$ cat src/rtl/input_debounce_4.sv
// -----------------------------------------------------------------------------
// input_debounce_4
//
// Input conditioning stage for the 4-input gate stage. Each of the four raw
// asynchronous inputs passes through a two-flop synchronizer. It is then
// debounced independently: a channel's debounced level changes only after the
// synchronized input has held the new value for STABLE_CYCLES qualified
// samples. A single-cycle rise or fall pulse accompanies each accepted change.
//
// Ports:
//   clk      in   1  clock, rising edge
//   reset_n  in   1  asynchronous active-low reset
//   tick     in   1  sample-qualify strobe (tie high for per-cycle debounce)
//   raw_in   in   4  raw asynchronous inputs, bit i = channel i
//   in0..in3 out  1  debounced levels, channels 0..3
//   rise     out  4  one-cycle pulse when channel i is accepted 0->1
//   fall     out  4  one-cycle pulse when channel i is accepted 1->0
//   busy     out  1  some channel has a change pending (counter nonzero)
// -----------------------------------------------------------------------------
module input_debounce_4 #(
    parameter int STABLE_CYCLES = 8,
    parameter int CNT_W         = $clog2(STABLE_CYCLES)
) (
    input  logic       clk,
    input  logic       reset_n,
    input  logic       tick,
    input  logic [3:0] raw_in,
    output logic       in0,
    output logic       in1,
    output logic       in2,
    output logic       in3,
    output logic [3:0] rise,
    output logic [3:0] fall,
    output logic       busy
);

    // Last count value before a pending change is accepted.
    localparam logic [CNT_W-1:0] CNT_MAX = CNT_W'(STABLE_CYCLES - 1);

    // ------------------------------------------------------------------
    // Two-flop synchronizer; only s2_q feeds the debounce logic.
    // ------------------------------------------------------------------
    logic [3:0] s1_q;
    logic [3:0] s1_d;
    logic [3:0] s2_q;
    logic [3:0] s2_d;

    always_comb begin
        s1_d = raw_in;
        s2_d = s1_q;
    end

    always_ff @(posedge clk or negedge reset_n) begin
        if (!reset_n) begin
            s1_q <= 4'b0000;
            s2_q <= 4'b0000;
        end else begin
            s1_q <= s1_d;
            s2_q <= s2_d;
        end
    end

    // ------------------------------------------------------------------
    // Per-channel debounce
    // ------------------------------------------------------------------
    logic [3:0] db_vec;
    logic [3:0] rise_vec;
    logic [3:0] fall_vec;
    logic [3:0] pending_vec;

    genvar gi;
    generate
        for (gi = 0; gi < 4; gi++) begin : g_ch
            logic [CNT_W-1:0] cnt_q;
            logic [CNT_W-1:0] cnt_d;
            logic             db_q;
            logic             db_d;
            logic             rise_q;
            logic             rise_d;
            logic             fall_q;
            logic             fall_d;

            always_comb begin
                cnt_d  = cnt_q;
                db_d   = db_q;
                rise_d = 1'b0;
                fall_d = 1'b0;
                if (s2_q[gi] == db_q) begin
                    // Input agrees with the output: any partial progress
                    // toward a change is discarded, tick or not.
                    cnt_d = '0;
                end else if (tick) begin
                    if (cnt_q == CNT_MAX) begin
                        db_d   = s2_q[gi];
                        cnt_d  = '0;
                        rise_d = s2_q[gi];
                        fall_d = ~s2_q[gi];
                    end else begin
                        cnt_d = cnt_q + 1'b1;
                    end
                end
            end

            always_ff @(posedge clk or negedge reset_n) begin
                if (!reset_n) begin
                    cnt_q  <= '0;
                    db_q   <= 1'b0;
                    rise_q <= 1'b0;
                    fall_q <= 1'b0;
                end else begin
                    cnt_q  <= cnt_d;
                    db_q   <= db_d;
                    rise_q <= rise_d;
                    fall_q <= fall_d;
                end
            end

            assign db_vec[gi]      = db_q;
            assign rise_vec[gi]    = rise_q;
            assign fall_vec[gi]    = fall_q;
            assign pending_vec[gi] = (cnt_q != '0);
        end
    endgenerate

    // ------------------------------------------------------------------
    // Outputs
    // ------------------------------------------------------------------
    assign in0  = db_vec[0];
    assign in1  = db_vec[1];
    assign in2  = db_vec[2];
    assign in3  = db_vec[3];
    assign rise = rise_vec;
    assign fall = fall_vec;
    assign busy = |pending_vec;

endmodule
$ cat config.mk
export PLATFORM = ihp-sg13g2
export DESIGN_NAME = input_debounce_4
export DESIGN_NICKNAME = d
export VERILOG_FILES = /design/src/rtl/input_debounce_4.sv
export SDC_FILE = /design/constraint.sdc
export NUM_CORES = 1
export LEC_CHECK = 0
export ABC_AREA = 1
export BUFFER_PORTS_ARGS = -buffer_cell sg13g2_buf_2
export CORE_UTILIZATION = 55
export DETAILED_ROUTE_END_ITERATION = 8
export GPL_TIMING_DRIVEN = 0
export PLACE_DENSITY = 0.89
export SKIP_LAST_GASP = 1
export SYNTH_ARGS = -nofsm -noshare
export SYNTH_HDL_FRONTEND = slang
export SYNTH_SLANG_ARGS = --single-unit
$ cat constraint.sdc
create_clock -name clk -period 0.8 [get_ports clk]
set_input_delay 0.08 -clock clk [delete_from_list [all_inputs] [get_ports clk]]
set_output_delay 0.08 -clock clk [all_outputs]
set_load 0.05 [all_outputs]
After elaboration in Yosys (flattened, before gate mapping):

Cells that the tools add are included.

* equality and inequality tests: 8
* reductions and logical operators: 13
* bitwise gates (word level): 8
* $add $sub $neg: 4
* mux-type cells: 36

Operators with widths (count)
* two-way mux 3 bit: 12
* two-way mux 1 bit: 24
* adder 3 x 1 -> 3 bit (second input constant): 4
* == test 3 bit (second input constant): 4
* AND reduction 3 bit: 4
* nonzero test 3 bit: 4
* inverter 1 bit: 8
* nonzero test 2 bit: 4
* == test 1 bit: 4
* OR reduction 4 bit: 1

* register bits after elaboration: 32
* word-level logic and storage cells: 87
* input bits: 7

Depth between registers and ports, before layout:

Gate-level depths: netlist of run 1.

* word-level depth: 4
* gate-level depth with buffers: 6
* mapped depth without buffers: 5

Least setup slack after synthesis of run 1:

OpenSTA, ideal clock, no wires.

* kind: reg-to-reg
* from: reg g_ch[0].db_q, in the netlist in0
* to: reg g_ch[0].cnt_q[2]
* arrival time: 0.645 ns
* stages on the path, launching flop included: 4
* slack: 0.035 ns
* path buffers: 0
* library setup time: 0.120 ns
* data required time: 0.680 ns
* clock period less this slack: 0.765 ns
* cells stage by stage: dfrbpq_1 > xor2_1 > nand2_1 > nor2_1

* word-level cells in the longest chain between the ends: 2
* elaborated cells between the ends (all ways): 3

Ends and longest elaborated chain
* start, declared: line 76 `logic db_q;`
* start signal, assigned: line 107 `db_q <= 1'b0;`
* start signal, assigned: line 112 `db_q <= db_d;`
* == test 1 bit (*): line 88 `if (s2_q[gi] == db_q) begin`
* two-way mux 3 bit / nonzero test 2 bit (equally long branches)
* end signal, assigned: line 111 `cnt_q <= cnt_d;`
* end, declared: line 74 `logic [CNT_W-1:0] cnt_q;`

Mark *: on every way between the ends. The rest lies on a longest branch, timed or not.
A chain may end at the register's enable or synchronous reset.

Final worst setup path of run 1:

* from: reg g_ch[0].cnt_q[2]
* to: out busy

* word-level cells in the longest chain between the ends: 2

Ends and longest elaborated chain
* nonzero test 3 bit: line 121 `assign pending_vec[gi] = (cnt_q != '0);`
* OR reduction 4 bit: line 134 `assign busy = |pending_vec;`
* end, declared: line 34 `output logic busy`

No other way between the ends.

==> flow_summary.ini, run 1 <==
[floorplanning]
design.core.area_um2 = 4320
row_count = 17
die_w_um = 103
io_pins = 20
die_h_um = 103
initial_core_util_pct = 58.4
tapCellCount = 0
dieArea_um2 = 10500

[global_routing]
grt_overflow_total = 0
grt_max_degree = 9
grt_pass1_vias = 1012
gr-usage-all-layers_pct = 5.75
grt_pass1_wl_um = 6360
grt_antenna_before_repair = 0

[critical_path]
worstReg2RegEnd = g_ch[0].rise_q
cp.arrival_ns = 0.79
cp-start-kind = register
r2r_start = g_ch[0].cnt_q[0]
crit_top_cell = nand2_1
worstRegToRegCells = 5
critical_path.slowest_cell = dfrbpq_2
crit_end = busy
critical_path.max_stage_delay_ns = 0.20
crit_path_end_kind = output pin
crit_start = g_ch[0].cnt_q[2]
crit_chain = nor2_2, nand2_1, nor2_1, nand2_1, buf_8
worstPathRequired_ns = 0.72
crit_type = reg2out
rrSetupSlack_ns = 0.04
cp_max_fo = 2

[power]
ir_drop_uv = 4210
power.total_w = 0.00302
p_int_w = 0.00254
power_density_nw_per_um2 = 983
clock_power_share_pct = 18.3
p_comb_share_pct = 7.2
power.leakage_nw = 100
swShare_pct = 15.8
net-switching-power_w = 0.000478
p_seq_share_pct = 74.4

[layout]
n_antenna_cell = 0
area_growth_pct = 21.8
drive_gt1_share_pct = 32.3
nNetsFinal = 198
final_cells = 189

[timing]
post-route-period-util_pct = 108
slew_headroom_pct = 90.4
slew_viol_final = 0
rsz0062_at_grt = true
skew_ns = 0.00783
drv_fanout = 0
max_freq_ghz = 1.16
min_period_ns = 0.865
hold_viol = 0
setup_viol = 1
fin_ws_ns = -0.0650
worst_hold_slack_ns = 0.164
worst_slew_pin_slew_ns = 0.241

[clock_tree]
root_buffer = buf_2
cts_tree = done
clock-sinks = 32
cts_buffers = 9
cts.path.max_buffers = 2
cts-htree-levels = 3
clkTransAtPathRegs_ns = 0.05
clk_latency_ns = 0.23

[status]
violations = setup timing
status = finished, violations left

[synthesis]
synth-seq-cells = 32
syn_area_um2 = 2520
yosysUniqueCellTypes = 15
syn_inst = 141
ys_seq_area_share_pct = 62.2
ys_warn_count = 1
syn_area_per_cell_um2 = 17.9
synth_nets = 148

[place]
dpl.hpwl_um = 2720
dp_cells = 166
io_buffers = 19
dp_worst_setup_slack_ns = -0.105
gp_congestion = 0.489

[hold_path]
hold_class = in2reg
min_path_cells = 5

[detailed_routing]
vias_per_cell = 5.42
drtIter0Drc = 41
ant_nets = 0
drc = 0
vias = 1025
drt-pass1-iter-count = 4
drt_wl_total_um = 3940
wl_per_cell_um = 20.9

[run]
cap_violations = 0
[per-layer routing]
layer	vias up	wire, µm	GRT usage [%]	share of wire, %
Metal5	-	0	0	0
Metal4	0	151	0.325	3.8
Metal3	28	1430	7.67	36
Metal2	445	2370	16.2	60
Metal1	552	-	-	-
[kinds of logic (layout without fill, tap and decap cells)]
family	Yosys count	count (layout)	synth area share [%]
buffers and inverters	26	74	7.92
xor gates and xnor gates	12	12	6.91
AOI/OAI and AO/OA	4	4	1.44
DFF	32	32	62.2
and+or+nand+nor	67	67	21.5
[through the flow]
| stage | util (%) | cell area (µm²) | TNS (ns) |
|---|---|---|---|
| after global placement | 62.4 | 2690 | 0 |
| final | 71.1 | 3070 | -0.0650 |
| after floorplan | - | 2520 | 0 |
| after detailed placement | 63.4 | 2740 | -0.745 |
| after global routing | 71.1 | 3070 | -0.186 |
| after CTS | 69.4 | 3000 | -0.0628 |
[power groups by stage]
stage,Clock (W),Combinational (W),Sequential [W]
3_5_place_dp,0,0.000162,0.00227
5_1_grt,0.000635,0.000240,0.00225
6_report,0.000553,0.000219,0.00225
2_1_floorplan,0,0.0000974,0.00227
4_1_cts,0.000562,0.000212,0.00224
3_3_place_gp,0,0.000148,0.00227
[how the worst min path moves through the flow]
stage,start,end,slack [ns]
CTS,tick,in2,0.15
finish,tick,in1,0.16
global placement,raw_in[3],s1_q[3],0.17
detailed placement,raw_in[0],s1_q[0],0.17
global route,tick,g_ch[3].rise_q,0.15
floorplan,raw_in[0],s1_q[0],0.11
[worst max-delay path: cells and delay by family, from the launching register on]
family | cells | cell delay [ns]
buf+inv | 1 | 0.10
flops | 1 | 0.20
simple gates | 4 | 0.26
[layout make-up]
class	instances	area (µm²)
plain buffers	9	103
fillers	185	1250
inverters	17	96.2
flip-flops and latches	32	1590
repair buffers	39	390
multi-input cells	83	807
clock buffers	9	81.6
[cell usage in the layout, fill, tap and decap left out, types with 2 or more instances in the layout]
| master | Yosys | routed |
|---|---|---|
| nand3_1 | 4 | 4 |
| nor3_1 | 10 | 7 |
| nor2_2 | 0 | 4 |
| a21oi_1 | 4 | 4 |
| nor3_2 | 2 | 5 |
| buf_2 | 0 | 23 |
| nand2_2 | 3 | 8 |
| buf_1 | 8 | 24 |
| buf_4 | 0 | 4 |
| nand2_1 | 24 | 19 |
| nor2_1 | 23 | 19 |
| xor2_1 | 4 | 4 |
| xnor2_1 | 8 | 8 |
| inv_2 | 2 | 2 |
| dfrbpq_1 | 32 | 19 |
| dlygate4sd3_1 | 0 | 4 |
| inv_1 | 15 | 15 |
| dfrbpq_2 | 0 | 13 |
[cell usage after synthesis]
cell type	number	area (µm²)
nor3_2	2	32.7
inv_2	2	14.5
inv_1	15	81.6
a21oi_1	4	36.3
and2_1	1	9.07
xnor2_1	8	116
buf_1	8	58.1
nor2_1	23	167
nand2_2	3	32.7
dfrbpq_1	32	1570
xor2_1	4	58.1
nand2_1	24	174
nor3_1	10	90.7
nand3_1	4	36.3
buf_16	1	45.4
[state kept, by name, indices dropped and copies added (netlist names)]
name / count
g_ch.cnt_q: 12
g_ch.fall_q: 4
g_ch.rise_q: 4
in0: 1
in1: 1
in2: 1
in3: 1
s1_q: 4
s2_q: 4
[timing repair]
action / CTS / global route
setup buffers: 10 / 0
pin swaps: 3 / 1
gates resized for setup: 14 / 17
endpoints found under the hold margin: 4 / 0
hold buffers: 4 / 0
endpoints found under the setup margin: 1 / 20
Power figures use the tool's default switching activity.
==> run 2: changes to the inputs <==
PLACE_DENSITY = 0.82   (was 0.89)
==> run 2 against run 1 <==
The flow still finishes with violations (setup timing). Non-clock buffer count shrank 7. Final area shrank 3.4%. Clock power down 1%. Via count down 10%. Sequential power about the same. Count of clock-buffer cells in the layout stayed put. Clock skew decreased by 0.00075 ns. Critical path depth shrank 1. Sequential cell count stayed put. First-iteration DRC count fell by 29%. Critical endpoint unchanged. Largest cell class unchanged.
==> flow_summary.ini, run 2 (synthesis gave the netlist of run 1 again) <==
[clock_tree]
cts_tree = done
clkTransAtPathRegs_ns = 0.05
cts_buffers = 9
clk_latency_ns = 0.22
root_buffer = buf_2
cts.path.max_buffers = 2
cts-htree-levels = 3
clock-sinks = 32

[floorplanning]
io_pins = 20
die_h_um = 103
dieArea_um2 = 10500
row_count = 17
tapCellCount = 0
design.core.area_um2 = 4320
initial_core_util_pct = 58.4
die_w_um = 103

[critical_path]
crit_path_end_kind = output pin
critical_path.slowest_cell = dfrbpq_1
worstRegToRegCells = 5
crit_end = busy
rrSetupSlack_ns = 0.07
cp-start-kind = register
cp_num_buf_inv = 1
critical_path.max_stage_delay_ns = 0.22
crit_type = reg2out
critPathTopFamily = simple AND/OR/NAND/NOR gates
cp.arrival_ns = 0.77
worst-path-stages = 4
crit_chain = nor2_1, and2_1, nand2_2, buf_8
worstReg2RegEnd = g_ch[3].fall_q
worstPathRequired_ns = 0.72
crit_start = g_ch[1].cnt_q[0]
cp_max_fo = 4
r2r_start = g_ch[3].cnt_q[0]

[global_routing]
grt_pass1_vias = 980
grt_overflow_total = 0
grt_max_degree = 9
grt_pass1_wl_um = 5670
gr-usage-all-layers_pct = 5.00
grt_antenna_before_repair = 0

[power]
p_int_w = 0.00253
net-switching-power_w = 0.000457
power.leakage_nw = 104
clock_power_share_pct = 18.2
swShare_pct = 15.3
p_comb_share_pct = 6.6
power_density_nw_per_um2 = 1010
ir_drop_uv = 8930
p_seq_share_pct = 75.2

[status]
violations = setup timing
status = finished, violations left

[timing]
rsz0062_at_grt = true
worst_slew_pin_slew_ns = 0.213
max_freq_ghz = 1.18
fin_ws_ns = -0.0481
hold_viol = 0
slew_headroom_pct = 91.5
drv_fanout = 0
skew_ns = 0.00708
slew_viol_final = 0
setup_viol = 1
post-route-period-util_pct = 106
min_period_ns = 0.848

[layout]
area_growth_pct = 17.6
final_cells = 182
top_register = g_ch.cnt_q
largest_reg_flops = 12
mostFrequentLayoutCells = 25 x buf_2, 25 x dfrbpq_1, 22 x nand2_1, 19 x nor2_1, 17 x buf_1
drive_gt1_share_pct = 26.9
final_area_um2 = 2960
fill_cells = 191
nNetsFinal = 191
n_antenna_cell = 0
ff_latch_area_um2 = 1580
multiInputGateArea_um2 = 775

[hold_path]
hold_class = in2async

[place]
place_area_um2 = 2740
io_buffers = 19
dpl.hpwl_um = 2430
dp_cells = 166
gp_congestion = 0.465

[detailed_routing]
drt_wl_total_um = 3170
vias_per_cell = 5.06
drt-pass1-iter-count = 2
vias = 921
ant_nets = 0
wl_per_cell_um = 17.4
drtIter0Drc = 29
drc = 0

[run]
cap_violations = 0
==> run 2: power by group through the flow <==
stage | registers (W) | clock network [W] | logic [W]
2_1_floorplan | 0.00227 | 0 | 0.0000974
3_3_place_gp | 0.00227 | 0 | 0.000148
3_5_place_dp | 0.00227 | 0 | 0.000160
4_1_cts | 0.00224 | 0.000562 | 0.000176
5_1_grt | 0.00225 | 0.000625 | 0.000220
6_report | 0.00225 | 0.000545 | 0.000198
==> run 2: worst min path at each step <==
stage / slack [ns] / endpoint / from / depth (start not counted)
floorplan: 0.11 / s1_q[0] / raw_in[0] / 0
global route: 0.14 / s2_q[2] / reset_n / 2
detailed placement: 0.17 / s1_q[0] / raw_in[0] / 1
CTS: 0.16 / g_ch[3].cnt_q[2] / reset_n / 2
global placement: 0.17 / s1_q[2] / raw_in[2] / 1
finish: 0.16 / g_ch[3].cnt_q[2] / reset_n / 2
==> run 2: final cells by class <==
| class | instances | area share [%] |
|---|---|---|
| flip-flops and latches | 32 | 53.3 |
| multi-input cells | 83 | 26.1 |
| repair buffers | 32 | 11.1 |
| plain buffers | 9 | 3.49 |
| inverters | 17 | 3.24 |
| clock buffers | 9 | 2.75 |
==> run 2: what timing repair did <==
action | CTS | global route
pin swaps | 0 | 2
setup endpoints to repair | 1 | 3
cloned | 0 | 0
hold buffers | 4 | 0
setup buffers | 0 | 3
gates resized for setup | 5 | 12
hold endpoints to repair | 4 | 0
==> run 2: metrics by stage <==
| stage | total power (W) | setup TNS (ns) | hold slack (ns) | util, % | setup slack [ns] |
|---|---|---|---|---|---|
| global route | 0.00309 | -0.180 | 0.140 | 68.7 | -0.112 |
| CTS | 0.00298 | -0.0780 | 0.158 | 67.1 | -0.0780 |
| finish | 0.00299 | -0.0481 | 0.155 | 68.7 | -0.0481 |
| global placement | 0.00242 | 0 | 0.171 | 62.4 | 0.127 |
| detailed placement | 0.00243 | -2.97 | 0.172 | 63.4 | -0.153 |
| floorplan | 0.00237 | 0 | 0.112 | - | 0.0349 |
==> run 2: layer usage <==
| layer | routed length, µm | part of all wire (%) | vias up | GRT usage (%) |
|---|---|---|---|---|
| Metal3 | 1300 | 41 | 7 | 7.61 |
| Metal5 | 0 | 0 | - | 0 |
| Metal2 | 1840 | 58 | 380 | 13.1 |
| Metal1 | - | - | 534 | - |
| Metal4 | 38 | 1.2 | 0 | 0 |
==> run 3: changes to the inputs <==
RECOVER_POWER = 50   (was unset)
==> run 3 against run 2 <==
The run still ends with setup timing unresolved. Non-clock buffer count stayed put. Critical path depth unchanged. Core utilization decreased by 0.084 points. Fmax barely moved. Die area stayed put. Via count rose by 0.11%. Clock power hardly changed. Largest power group unchanged.
==> flow_summary.ini, run 3 (synthesis gave the netlist of run 1 again) <==
[status]
status = finished, violations left
violations = setup timing

[timing]
fin_ws_ns = -0.0480
slew_viol_final = 0
post-route-period-util_pct = 106
setup_viol = 1
worst_slew_pin_slew_ns = 0.212
slew_headroom_pct = 91.5
min_period_ns = 0.848
worst_hold_slack_ns = 0.155
skew_ns = 0.00708
max_freq_ghz = 1.18
drv_fanout = 0
hold_viol = 0
rsz0062_at_grt = true
setup_tns_ns = -0.0480

[power]
power_density_nw_per_um2 = 1010
ir_drop_uv = 8920
power.leakage_nw = 104
power.total_w = 0.00299

[critical_path]
crit_path_end_kind = output pin
cp.arrival_ns = 0.77
cp-start-kind = register
crit_type = reg2out
worstPathRequired_ns = 0.72
cp_max_fo = 4

[global_routing]
grt_antenna_before_repair = 0
grt_pass1_vias = 980
grt_max_degree = 9
grt_pass1_wl_um = 5670
grt_overflow_total = 0
gr-usage-all-layers_pct = 5.00

[place]
dp_cells = 166
dpl.hpwl_um = 2430
dp_worst_setup_slack_ns = -0.153
gp_congestion = 0.465
io_buffers = 19

[detailed_routing]
ant_nets = 0
vias = 922
vias_per_cell = 5.07
drtIter0Drc = 33
drc = 0
drt-pass1-iter-count = 2
drt_wl_total_um = 3170
wl_per_cell_um = 17.4

[layout]
top_register = g_ch.cnt_q
nNetsFinal = 191
n_antenna_cell = 0
largest_reg_flops = 12
final_cells = 182
mostFrequentLayoutCells = 25 x dfrbpq_1, 24 x buf_2, 22 x nand2_1, 19 x nor2_1, 18 x buf_1
final_common_cell = dfrbpq_1
area_growth_pct = 17.5
drive_gt1_share_pct = 25.8

[clock_tree]
cts_buffers = 9
clk_latency_ns = 0.22
cts.path.max_buffers = 2
clkTransAtPathRegs_ns = 0.05
clock-sinks = 32
cts_tree = done
root_buffer = buf_2
cts-htree-levels = 3

[floorplanning]
tapCellCount = 0
initial_core_util_pct = 58.4
design.core.area_um2 = 4320
die_h_um = 103
row_count = 17
io_pins = 20
dieArea_um2 = 10500
die_w_um = 103

[run]
cap_violations = 0

[hold_path]
hold_class = in2async
-- run 3: cell count changes in the layout (fill, tap and decap cells not counted) --
cell / previous run / this run
inv_1: 15 / 16
inv_2: 2 / 1
buf_1: 17 / 18
buf_2: 25 / 24
-- run 3: routing by layer --
metal | vias to the layer above | GRT usage [%] | wire length, µm
Metal1 | 534 | - | -
Metal2 | 381 | 13.1 | 1840
Metal3 | 7 | 7.61 | 1300
Metal4 | 0 | 0 | 38
Metal5 | - | 0 | 0
-- run 3: final timing paths --
check                                      start                to  slack (ns)  depth (start not counted)
worst max-delay path            g_ch[1].cnt_q[0]              busy       -0.05                          4
worst min-delay path                     reset_n  g_ch[3].cnt_q[2]        0.16                          2
worst max register to register  g_ch[3].cnt_q[0]    g_ch[3].fall_q        0.07                          5
worst min register to register           s1_q[2]           s2_q[2]        0.20                          0
max in group asynchronous                reset_n           s1_q[2]        0.11                          4
min in group clk                         s1_q[2]           s2_q[2]        0.20                          0
-- run 3: worst max-delay path: stages (launching register included) --
cell and delay [ns]:
dfrbpq_1 0.22, nor2_1 0.07, and2_1 0.11, nand2_2 0.06, buf_8 0.09
-- run 3: cell type report --
| type | count | area, µm² |
|---|---|---|
| repair buffers | 32 | 327 |
| clock buffers | 9 | 81.6 |
| inverters | 17 | 94.3 |
| flip-flops and latches | 32 | 1580 |
| fillers | 191 | 1360 |
| multi-input cells | 83 | 775 |
| plain buffers | 9 | 103 |
-- run 3: where the power goes --
part / internal (W) / switching, W / total (W)
combinational: 0.0000972 / 0.000100 / 0.000197
sequential: 0.00222 / 0.0000321 / 0.00225
clock: 0.000220 / 0.000325 / 0.000545
-- run 3: repair_timing --
item | CTS | global route
hold buffers | 4 | 0
resized for setup | 5 | 12
setup endpoints to repair | 1 | 3
pin swaps | 0 | 2
endpoints found under the hold margin | 4 | 0
setup buffers | 0 | 3
-- run 3: stage by stage --
step / util, % / instance area, µm²
finish: 68.6 / 2960
global route: 68.6 / 2960
CTS: 67.1 / 2900
detailed placement: 63.4 / 2740
global placement: 62.4 / 2690
floorplan: - / 2520
